### src/rtl/seq_decorr_if.sv
// Bitstream bundle for seq_decorr: advance enable, the two input streams and
// the two registered decorrelated outputs.
interface seq_decorr_if;
  logic en;
  logic x;
  logic y;
  logic x_dec_r;
  logic y_dec_r;

  modport master (
    output en, x, y,
    input  x_dec_r, y_dec_r
  );

  modport slave (
    input  en, x, y,
    output x_dec_r, y_dec_r
  );
endinterface

### src/rtl/seq_decorr.sv
// Stochastic-bitstream decorrelator: each stream passes through its own
// LFSR-addressed shuffle buffer (read old bit, write new bit, same slot).
module seq_decorr #(
  parameter int unsigned DEPTH  = 4,
  parameter int unsigned LFSR_W = 8
) (
  input  logic         clk,
  input  logic         rst_n,
  seq_decorr_if.slave  bus
);

  localparam int unsigned IW = $clog2(DEPTH);
  localparam logic [LFSR_W-1:0] SEED_X = LFSR_W'(8'hA5);
  localparam logic [LFSR_W-1:0] SEED_Y = LFSR_W'(8'h3C);

  // Odd slots hold 1 so each buffer starts with DEPTH/2 ones.
  function automatic logic [DEPTH-1:0] buf_init();
    logic [DEPTH-1:0] p;
    p = '0;
    for (int unsigned i = 0; i < DEPTH; i++) begin
      p[i] = i[0];
    end
    return p;
  endfunction

  localparam logic [DEPTH-1:0] BUF_INIT = buf_init();

  function automatic logic [LFSR_W-1:0] lfsr_next(input logic [LFSR_W-1:0] s);
    return {s[LFSR_W-2:0], s[7] ^ s[5] ^ s[4] ^ s[3]};
  endfunction

  logic [DEPTH-1:0]  bufx, bufy;
  logic [LFSR_W-1:0] lfx, lfy;
  logic [IW-1:0]     idx_x, idx_y;
  logic              x_dec_q, y_dec_q;

  assign idx_x = lfx[IW-1:0];
  assign idx_y = lfy[IW-1:0];

  always_ff @(posedge clk or negedge rst_n) begin
    if (!rst_n) begin
      bufx    <= BUF_INIT;
      lfx     <= SEED_X;
      x_dec_q <= 1'b0;
    end else if (bus.en) begin
      x_dec_q     <= bufx[idx_x];
      bufx[idx_x] <= bus.x;
      lfx         <= lfsr_next(lfx);
    end
  end

  always_ff @(posedge clk or negedge rst_n) begin
    if (!rst_n) begin
      bufy    <= BUF_INIT;
      lfy     <= SEED_Y;
      y_dec_q <= 1'b0;
    end else if (bus.en) begin
      y_dec_q     <= bufy[idx_y];
      bufy[idx_y] <= bus.y;
      lfy         <= lfsr_next(lfy);
    end
  end

  assign bus.x_dec_r = x_dec_q;
  assign bus.y_dec_r = y_dec_q;

endmodule

### src/flat_wrapper.sv
// flat-port wrapper written by rule: the top's interface ports become plain ports
module seq_decorr_flat 
#(
  parameter int unsigned DEPTH  = 4,
  parameter int unsigned LFSR_W = 8
)
  (clk, rst_n, bus_en, bus_x, bus_y, bus_x_dec_r, bus_y_dec_r);
  seq_decorr_if bus_i ();
  input  logic clk;
  input  logic rst_n;
  input wire logic [$bits(bus_i.en)-1:0] bus_en;
  input wire logic [$bits(bus_i.x)-1:0] bus_x;
  input wire logic [$bits(bus_i.y)-1:0] bus_y;
  output wire logic [$bits(bus_i.x_dec_r)-1:0] bus_x_dec_r;
  output wire logic [$bits(bus_i.y_dec_r)-1:0] bus_y_dec_r;
  assign bus_i.en = bus_en;
  assign bus_i.x = bus_x;
  assign bus_i.y = bus_y;
  assign bus_x_dec_r = bus_i.x_dec_r;
  assign bus_y_dec_r = bus_i.y_dec_r;
  seq_decorr #(.DEPTH(DEPTH), .LFSR_W(LFSR_W)) u_core (.clk(clk), .rst_n(rst_n), .bus(bus_i));
endmodule
### config.mk
export PLATFORM = asap7
export DESIGN_NAME = seq_decorr_flat
export DESIGN_NICKNAME = d
export VERILOG_FILES = /design/src/rtl/seq_decorr_if.sv /design/src/rtl/seq_decorr.sv /design/src/flat_wrapper.sv
export SDC_FILE = /design/constraint.sdc
export NUM_CORES = 1
export LEC_CHECK = 0
export BUFFER_PORTS_ARGS = -buffer_cell BUFx2_ASAP7_75t_R
export CAP_MARGIN = 20
export CORE_MARGIN = 1.5
export CORE_UTILIZATION = 35
export CORNER = BC
export CTS_CLUSTER_SIZE = 14
export DETAILED_ROUTE_END_ITERATION = 12
export PLACE_DENSITY_LB_ADDON = 0.1
export SLEW_MARGIN = 10
export SYNTH_ARGS = -nofsm -noshare
export SYNTH_HDL_FRONTEND = slang
export SYNTH_SLANG_ARGS = --single-unit
### constraint.sdc
# times in ps, capacitances in fF
create_clock -name clk -period 120 [get_ports clk]
set_input_delay 12 -clock clk [delete_from_list [all_inputs] [get_ports clk]]
set_output_delay 12 -clock clk [all_outputs]
set_load 1 [all_outputs]
### asap7_excerpts/config.mk
# Some lines of asap7/config.mk
# The design's config.mk overrides what is set with ?=.
export DONT_USE_CELLS          = *x1p*_ASAP7* *xp*_ASAP7*
export DONT_USE_CELLS          += SDF* ICG*
export PLACE_DENSITY ?= 0.60
export MIN_ROUTING_LAYER       ?= M2
export MIN_CLK_ROUTING_LAYER   ?= M4
export MAX_ROUTING_LAYER       ?= M7
### asap7_excerpts/tech.lef
# Some lines of asap7/lef/asap7_tech_1x_201209.lef
LAYER M2
  TYPE ROUTING ;
  DIRECTION HORIZONTAL ;
  WIDTH 0.018 ;
  PITCH 0.045 0.036 ;
END M2
LAYER M3
  TYPE ROUTING ;
  DIRECTION VERTICAL ;
  PITCH 0.036 ;
  WIDTH 0.018 ;
END M3
LAYER M4
  TYPE ROUTING ;
  DIRECTION HORIZONTAL ;
  PITCH 0.048 ;
  WIDTH 0.024 ;
END M4
LAYER M5
  TYPE ROUTING ;
  DIRECTION VERTICAL ;
  PITCH 0.048 ;
  WIDTH 0.024 ;
END M5
LAYER M6
  TYPE ROUTING ;
  DIRECTION HORIZONTAL ;
  PITCH 0.064 ;
  WIDTH 0.032 ;
END M6
LAYER M7
  TYPE ROUTING ;
  DIRECTION VERTICAL ;
  PITCH 0.064 ;
  WIDTH 0.032 ;
  TYPE ROUTING ;
  DIRECTION VERTICAL ;
END M7
# Some lines of asap7/lef/asap7sc7p5t_28_R_1x_220121a.lef
SITE asap7sc7p5t
  CLASS CORE ;
  SIZE 0.054 BY 0.270 ;
END asap7sc7p5t
### asap7_excerpts/setRC.tcl
# Some lines of asap7/setRC.tcl
# kohm/um and fF/um, for estimates until the routed wires are extracted.
set_layer_rc -layer M2 -resistance 4.62311E-02 -capacitance 1.84542E-01
set_layer_rc -layer M3 -resistance 3.63251E-02 -capacitance 1.53955E-01
set_layer_rc -layer M4 -resistance 2.03083E-02 -capacitance 1.89434E-01
set_layer_rc -layer M5 -resistance 1.93005E-02 -capacitance 1.71593E-01
set_layer_rc -layer M6 -resistance 1.18619E-02 -capacitance 1.76146E-01
set_layer_rc -layer M7 -resistance 1.25311E-02 -capacitance 1.47030E-01
set_wire_rc -signal -resistance 3.23151E-02 -capacitance 1.73323E-01
set_wire_rc -clock -resistance 5.13971E-02 -capacitance 1.44549E-01
### asap7_excerpts/cells.lib
/* Parts of the Liberty data used for synthesis and timing (excerpt, values as in the source).
   Cells: for some kinds of gate, the type with the most total area after synthesis. It also covers
   part of the worst setup path after layout. Delay tables are given for some arcs of that path.
   Further tables are examples, with their first few index points only. All files have the units and
   conditions of the first. Everything else is left out. */
/* asap7/lib/NLDM/asap7sc7p5t_OA_RVT_FF_nldm_211120.lib.gz */
library (asap7sc7p5t_OA_RVT_FF_nldm_211120) {
  delay_model : table_lookup;
  capacitive_load_unit (1,ff);
  leakage_power_unit : "1pW";
  time_unit : "1ps";
  voltage_unit : "1V";
  input_threshold_pct_fall : 50;
  input_threshold_pct_rise : 50;
  nom_temperature : 0;
  nom_voltage : 0.77;
  output_threshold_pct_fall : 50;
  output_threshold_pct_rise : 50;
  slew_lower_threshold_pct_fall : 10;
  slew_lower_threshold_pct_rise : 10;
  slew_upper_threshold_pct_fall : 90;
  slew_upper_threshold_pct_rise : 90;
  operating_conditions (PVT_0P77V_0C) {
    process : 1;
    temperature : 0;
    voltage : 0.77;
  }
  cell (OA21x2_ASAP7_75t_R) {
    area : 0.10206;
    leakage_power () {
      value : 118.393;
    }
    pin (Y) {
      direction : output;
      function : "(A1 * B) + (A2 * B)";
      max_capacitance : 92.16;
    }
    pin (A1) {
      direction : input;
      capacitance : 0.618357;
    }
    pin (A2) {
      direction : input;
      capacitance : 0.64849;
    }
    pin (B) {
      direction : input;
      capacitance : 0.636321;
    }
  }
}
/* asap7/lib/NLDM/asap7sc7p5t_SIMPLE_RVT_FF_nldm_211120.lib.gz */
library (asap7sc7p5t_SIMPLE_RVT_FF_nldm_250407) {
  lu_table_template (delay_template_7x7) {
    variable_1 : input_net_transition;
    variable_2 : total_output_net_capacitance;
  }
  power_lut_template (power_template_7x7) {
    variable_1 : input_transition_time;
    variable_2 : total_output_net_capacitance;
  }
  cell (AND2x2_ASAP7_75t_R) {
    area : 0.08748;
    cell_leakage_power : 91.3895;
    leakage_power () {
      value : 91.3895;
    }
    pin (Y) {
      direction : output;
      function : "(A * B)";
      max_capacitance : 92.16;
    }
    pin (A) {
      direction : input;
      capacitance : 0.565527;
    }
    pin (B) {
      direction : input;
      capacitance : 0.577011;
    }
  }
  cell (NAND2x1_ASAP7_75t_R) {
    area : 0.08748;
    cell_leakage_power : 73.0228;
    leakage_power () {
      value : 73.0228;
    }
    pin (Y) {
      direction : output;
      function : "(!A) + (!B)";
      max_capacitance : 46.08;
      timing () {
        related_pin : "B";
        timing_sense : negative_unate;
        timing_type : combinational;
        cell_rise (delay_template_7x7) {
          index_1 ("5, 10, 20, 40, 80, 160, 320");
          index_2 ("0.72, 1.44, 2.88, 5.76, 11.52, 23.04, 46.08");
          values ( \
            "6.22961, 8.31209, 12.2772, 19.9626, 35.14, 65.3641, 125.764", \
            "7.80387, 9.91639, 13.8902, 21.6295, 36.8554, 67.1283, 127.512", \
            "10.0462, 12.84, 17.2648, 25.0184, 40.2995, 70.6058, 131.058", \
            "13.3297, 16.99, 22.7989, 31.8865, 47.2529, 77.6117, 138.115", \
            "18.2496, 23.0692, 30.6842, 42.7136, 61.0688, 91.7357, 152.261", \
            "25.8527, 32.0535, 42.1948, 58.0262, 82.2779, 119.461, 180.477", \
            "38.1517, 46.3585, 59.5284, 80.5217, 112.785, 161.697, 236.168" \
          );
        }
      }
      internal_power () {
        related_pin : "B";
        rise_power (power_template_7x7) {
          index_1 ("5, 10, 20");
          index_2 ("0.72, 1.44");
          values ( \
            "0.258992, 0.283162", \
            "0.236216, 0.257186", \
            "0.228164, 0.240709" \
          );
        }
      }
    }
    pin (A) {
      direction : input;
      capacitance : 1.07898;
    }
    pin (B) {
      direction : input;
      capacitance : 1.08055;
    }
  }
}
/* asap7/lib/NLDM/asap7sc7p5t_SEQ_RVT_FF_nldm_220123.lib */
library (asap7sc7p5t_SEQ_RVT_FF_nldm_220123) {
  lu_table_template (delay_template_7x7) {
    variable_1 : input_net_transition;
    variable_2 : total_output_net_capacitance;
  }
  power_lut_template (passive_power_template_7x1) {
    variable_1 : input_transition_time;
  }
  cell (DFFASRHQNx1_ASAP7_75t_R) {
    area : 0.37908;
    leakage_power () {
      value : 190.671;
    }
    pin (QN) {
      direction : output;
      function : "IQN";
      max_capacitance : 46.08;
      timing () {
        related_pin : "CLK";
        timing_sense : non_unate;
        timing_type : rising_edge;
        cell_fall (delay_template_7x7) {
          index_1 ("5, 10, 20, 40, 80, 160, 320");
          index_2 ("0.72, 1.44, 2.88, 5.76, 11.52, 23.04, 46.08");
          values ( \
            "36.5224, 40.4407, 46.7566, 56.3899, 71.9257, 99.6584, 153.253", \
            "38.0546, 41.9779, 48.2945, 57.9249, 73.4601, 101.169, 154.744", \
            "40.8568, 44.7739, 51.0991, 60.73, 76.2625, 103.966, 157.508", \
            "45.0069, 48.9207, 55.2367, 64.8754, 80.4174, 108.155, 161.747", \
            "50.5199, 54.4289, 60.7485, 70.3828, 85.9414, 113.695, 167.257", \
            "57.7569, 61.6462, 67.9493, 77.5765, 93.1119, 120.851, 174.49", \
            "66.8251, 70.6945, 76.9778, 86.5942, 102.135, 129.85, 183.41" \
          );
        }
      }
    }
    pin (CLK) {
      direction : input;
      capacitance : 0.503152;
      internal_power () {
        when : "(!D * !RESETN * !SETN * !QN)";
        rise_power (passive_power_template_7x1) {
          index_1 ("5, 10");
          values ( \
            "0.3345, 0.32966" \
          );
        }
      }
    }
    pin (D) {
      direction : input;
      capacitance : 0.623429;
    }
    pin (RESETN) {
      direction : input;
      capacitance : 0.802909;
    }
    pin (SETN) {
      direction : input;
      capacitance : 1.16446;
    }
    ff (IQN,IQNN) {
      clear : "!SETN";
      clocked_on : "CLK";
      next_state : "!D";
      preset : "!RESETN";
    }
  }
}
Word level (Yosys, flattened, before mapping)
Index checks and enable logic that the tools add are counted.

storage, ports and cells
  bits in registers = 26
  latch bits = 0
  memory bits (writable) = 0
  memory bits (read-only) = 0
  bits of input ports = 5
  output and inout port bits = 2
  logic and storage cells = 28
  memories = 0

cells by class
  add/subtract/negate cells = 0
  multipliers = 0
  div/mod/pow operators = 0
  $lt $le $gt $ge = 4
  equal/unequal tests = 0
  shifts and indexed selects = 0
  multiplexer cells = 10
  bitwise gates (word level) = 6
  reductions and logical operators = 2

operators with widths
  kind                                                 count
  bitwise mux 4 bit                                    2
  < comparator 2 x 3 -> 1 bit, second input constant   2
  XOR 1 bit                                            6
  binary-select mux 1 bit (select 2 bit)               2
  demux 1 bit (select 2 bit)                           2
  >= comparator 2 x 1 -> 1 bit, second input constant  2
  two-way mux 1 bit                                    4
  logical AND 1 bit                                    2

Longest topological paths before layout
  depth in word-level cells = 5
  mapped depth = 4
  depth with buffers taken out = 3

Worst setup path before layout
Ideal clock, no wire load.

  kind = register to register
  start = register u_core.lfy[5]
  end = register u_core.lfy[0]
  library setup time = 14.6 ps
  arrival = 111.0 ps
  required time = 105.4 ps
  path slack = -5.6 ps
  cell stages (with the launch flop) = 4
  path buffers = 0
  clock period less this slack = 125.6 ps
  cells stage by stage = DFFASRHQNx1 XOR2x2 XNOR2x2 OA21x2

between the ends
  word-level cells in the longest chain between the ends = 3

ends and longest elaborated chain
  element                  line              RTL
  start, declared          seq_decorr.sv:33  logic [LFSR_W-1:0] lfx, lfy;
  start signal, assigned   seq_decorr.sv:60  lfy <= lfsr_next(lfy);
  XOR 1 bit (3 in series)  seq_decorr.sv:29  return {s[LFSR_W-2:0], s[7] ^ s[5] ^ s[4] ^ s[3]};

Every way passes these cells.
A chain may end at the register's enable or synchronous reset.

Final worst setup path
  start = register u_core.lfy[1]
  end = register u_core.y_dec_q (netlist: u_core.bus.y_dec_r)

between the ends
  word-level cells in the longest chain between the ends = 2

ends and longest elaborated chain
  element                                  line              RTL
  binary-select mux 1 bit (select 2 bit)   seq_decorr.sv:58  y_dec_q <= bufy[idx_y];
  two-way mux 1 bit (not written as such)  seq_decorr.sv:58
  end signal, assigned                     seq_decorr.sv:58
  end, declared                            seq_decorr.sv:35  logic x_dec_q, y_dec_q;

Every way passes these cells. The select of a mux whose other input is x is not followed.

The excerpt's cells in the synthesized netlist
instances and area
  cell type         count  area (sq um)
  DFFASRHQNx1       26     9.856
  NAND2x1           14     1.225
  OA21x2            11     1.123
  AND2x2            10     0.875
  other types (22)  61     6.153
  all cells         122    19.231

Cell delays on the worst setup path of the routed design
Extracted parasitics: loads include the wires, and delays are computed at the effective capacitance, not at the whole load.

launch
  kind = register to register
  clock arrival at the launching flip-flop = 36.7 ps

arcs
  cell type    arc      edges       input wire delay (ps)  slew at the input (ps)  load capacitance (fF)  cell delay (ps)  arrival at the output (ps)
  DFFASRHQNx1  CLK->QN  rise->fall  0.0                    32.5                    1.42                   47.2             83.9
  BUFx6f       A->Y     fall->fall  0.1                    18.9                    8.27                   18.5             102.5
  NAND2x1      B->Y     fall->rise  1.1                    11.9                    0.62                   7.9              111.5
  OA211x2      B->Y     rise->rise  0.1                    13.2                    1.20                   21.2             132.8
  OA31x2       A3->Y    rise->rise  0.1                    9.7                     0.93                   18.6             151.4

end of the path
  arrival = 151.5 ps
  required time = 147.5 ps
  path slack = -4.0 ps

==> qor.csv <==
stage;metric;value;unit
run_status;outcome;finished, violations left;
run_status;violations;negative setup slack;
grt;track_usage;3.53;%
die;initial_utilization;35.7;%
timing;fmax;8060;MHz
power;internal_power;1.01;mW
power;p_total;1.47;mW
route;first_pass_iters;3;
layout;drive_above_1_share;40.8;%
cts;cts_tree;done;
critical_path;path_cells;BUFx6f -> NAND2x1 -> OA211x2 -> OA31x2;
die;rows;27;
yosys;netlist_area;19.2;um^2
die;core_area;53.9;um^2
timing;hold_ws;1.93;ps
power;switching_share;31.5;%
layout;n_fill_cell;277;
critical_path;arrival;152;ps
power;switching_power;0.464;mW
timing;min_period;124;ps
place;portBuffers;6;
power;pwr-share-comb;48.4;%
die;die_y;10.4;um
route;ant_nets;0;
critical_path;crit_buf_inv;1;
timing;fin_ws;-4.04;ps
yosys;yosysSeqAreaShare;51.3;%
cts;root_buffer;BUFx2;
timing;report.final.slew_viol_count;0;
layout;nets;185;
cts;path_clk_slew;33;ps
route;totalWireLength;296;um
critical_path;crit_required;147;ps
place;gp_congestion;0.510;
layout;final_core_util;45.8;%
timing;hold_viol;0;
timing;clock_skew;3.04;ps
critical_path;cp-start-kind;flop;
critical_path;timing.rr.end;u_core.bus.y_dec_r;
cts;htree_levels;1;
timing;period_share;103;%
critical_path;endpoint_kind;flop;
critical_path;cp_top_family;flip-flops;
yosys;syn_area_per_cell;0.158;um^2
critical_path;r2r_setup_slack;-4;ps
job;cap_violations;0;
route;drc;0;
power;ir_drop;0.00912;V
yosys;postSynthCellCount;122;
yosys;synth_top_cells_by_area;DFFASRHQNx1 (51%), NAND2x1 (6.4%), OA21x2 (5.8%);
critical_path;worstPathMaxFanout;9;
layout;area_delta_synth_final;28.5;%
grt;overflow;0;
place;place_area;23.3;um^2
route;routed_via_density;5.31;
power;power.density;59600;mW/mm^2
critical_path;rr_worst_depth;4;
critical_path;cpPeakStageDelay;47;ps
die;ios;7;
timing;rsz0062_at_grt;yes;
hold_path;hp-start;bus_y;
timing;setup_tns;-13.5;ps
timing;slew_headroom;82.9;%
yosys;synth_top_area_cell;DFFASRHQNx1;
cts;clkLatencyLatePin;37;ps
critical_path;cp.depth;4;
grt;grt_pass1_wl;508;um
cts;clockBufferDepth;2;
timing;tightestPinTransition;54.6;ps
die;dieArea;108;um^2
critical_path;slowest_stage;DFFASRHQNx1;
critical_path;worstReg2RegStart;u_core.lfy[1];
power;p_clk_share;11.7;%
layout;multi_input_comb_area;7.89;um^2
cts;clock-sinks;26;
route;vias;1237;
place;hpwlAfterDp;199;um
cts;cts_buffers;3;
power;leakagePower;12.3;nW
layout;stdcell_area;24.7;um^2
yosys;synth_top_area_share;51.3;%
hold_path;worstHoldPathCells;3;
yosys;synth_seq_cells;26;
critical_path;path_class;flop to flop;
die;die_x;10.4;um
hold_path;holdPathEnd;u_core.bufy[0];
hold_path;holdCritPathClass;input pin to flop;
timing;setup_viol;7;
power;pwr-share-seq;39.9;%
layout;regArea;9.86;um^2
grt;grt_max_degree;27;
layout;diodes;0;
grt;grt_pass1_vias;1137;
yosys;synth_cell_type_count;26;
route;routedWlPerCell;1.27;um
yosys;yosysWarnings;1;
route;first_iter_violations;5;
## sequential cells by signal, indices dropped and copies added (netlist names)
name,cells
u_core.bufy,4
u_core.lfy,8
u_core.bus.x_dec_r,1
u_core.bus.y_dec_r,1
u_core.bufx,4
u_core.lfx,8
## layout by cell type (no fill, tap or decap)
cell and n:
BUFx3 20, OA21x2 11, INVx2 1, AO21x2 1, XOR2x2 2, OR3x1 6
AO21x1 5, BUFx6f 5, INVx1 12, AND3x4 1, OA31x2 1, TIEHIx1 26
AOI21x1 6, BUFx8 1, AOI211x1 1, AO221x1 1, BUFx2 13, AND2x4 1
AND2x2 9, AND4x1 4, INVx3 1, XNOR2x2 4, NOR2x1 2, AND3x1 1
OAI21x1 2, OA211x2 2, NAND2x1 14, DFFASRHQNx1 26
## cell usage after synthesis (all sizes together)
cell,number
DFFASRHQN,26
INV,14
NAND2,14
OA21,11
AND2,10
BUF,7
AO21,6
AOI21,6
OR3,6
AND4,4
XNOR2,4
AND3,2
NOR2,2
OA211,2
OAI21,2
XOR2,2
AO221,1
AOI211,1
OA31,1
TIEHI,1
## tightest hold or removal path, delay by kind of cell
kind | cells | cell delay, ps
buf+inv | 2 | 25
compound gates | 1 | 17
## layout make-up
cell class                      count  area share, %
Timing Repair Buffer               35           13.0
Sequential cell                    26           39.9
Tap cell                           54           6.37
Clock buffer                        4           1.59
Tie cell                           26           4.60
Inverter                           14           2.65
Multi-Input combinational cell     74           31.9
## worst max path at each step
stage               slack [ps]           from                 end
global route                -7  u_core.lfy[1]  u_core.bus.y_dec_r
finish                      -4  u_core.lfy[1]  u_core.bus.y_dec_r
floorplan                   -4  u_core.lfy[5]       u_core.lfy[0]
global placement            -5  u_core.lfx[0]      u_core.bufx[3]
detailed placement          -7  u_core.lfx[0]      u_core.bufx[3]
CTS                         -4  u_core.lfy[1]  u_core.bus.y_dec_r
## kinds of logic after synthesis
kind of cell,after synthesis,share of synthesized area [%]
other,1,0.227
DFF,26,51.3
xor gates and xnor gates,6,5.00
AOI/OAI and AO/OA,30,17.5
buffers and inverters,21,7.81
and+or+nand+nor,38,18.2
## metal layers
metal	vias to the layer above	GRT usage (%)	wire, um
M7	-	0	0
M3	36	6.85	149
M5	0	1.25	7
M1	483	-	-
M6	0	0	0
M2	713	8.21	129
M4	5	0.882	10
## through the flow
stage | std cells | setup slack, ps
floorplan | 147 | -3.81
global placement | 219 | -5.11
detailed placement | 219 | -7.16
CTS | 232 | -3.80
global route | 233 | -7.00
finish | 233 | -4.04
## power groups by stage
stage	clock network, mW	logic, mW	registers, mW
3_5_place_dp	0	0.632	0.610
6_report	0.173	0.712	0.588
3_3_place_gp	0	0.629	0.608
2_1_floorplan	0	0.515	0.593
4_1_cts	0.178	0.703	0.590
5_1_grt	0.185	0.744	0.597
## repair_timing
action | CTS | global route
endpoints found under the setup margin | 11 | 13
gates cloned | 0 | 0
endpoints found under the hold margin | 34 | 0
resized for setup | 5 | 1
setup buffers | 3 | 1
hold buffers | 6 | 0
pin swaps | 1 | 2
No activity file was read; power rests on OpenSTA's default activity.
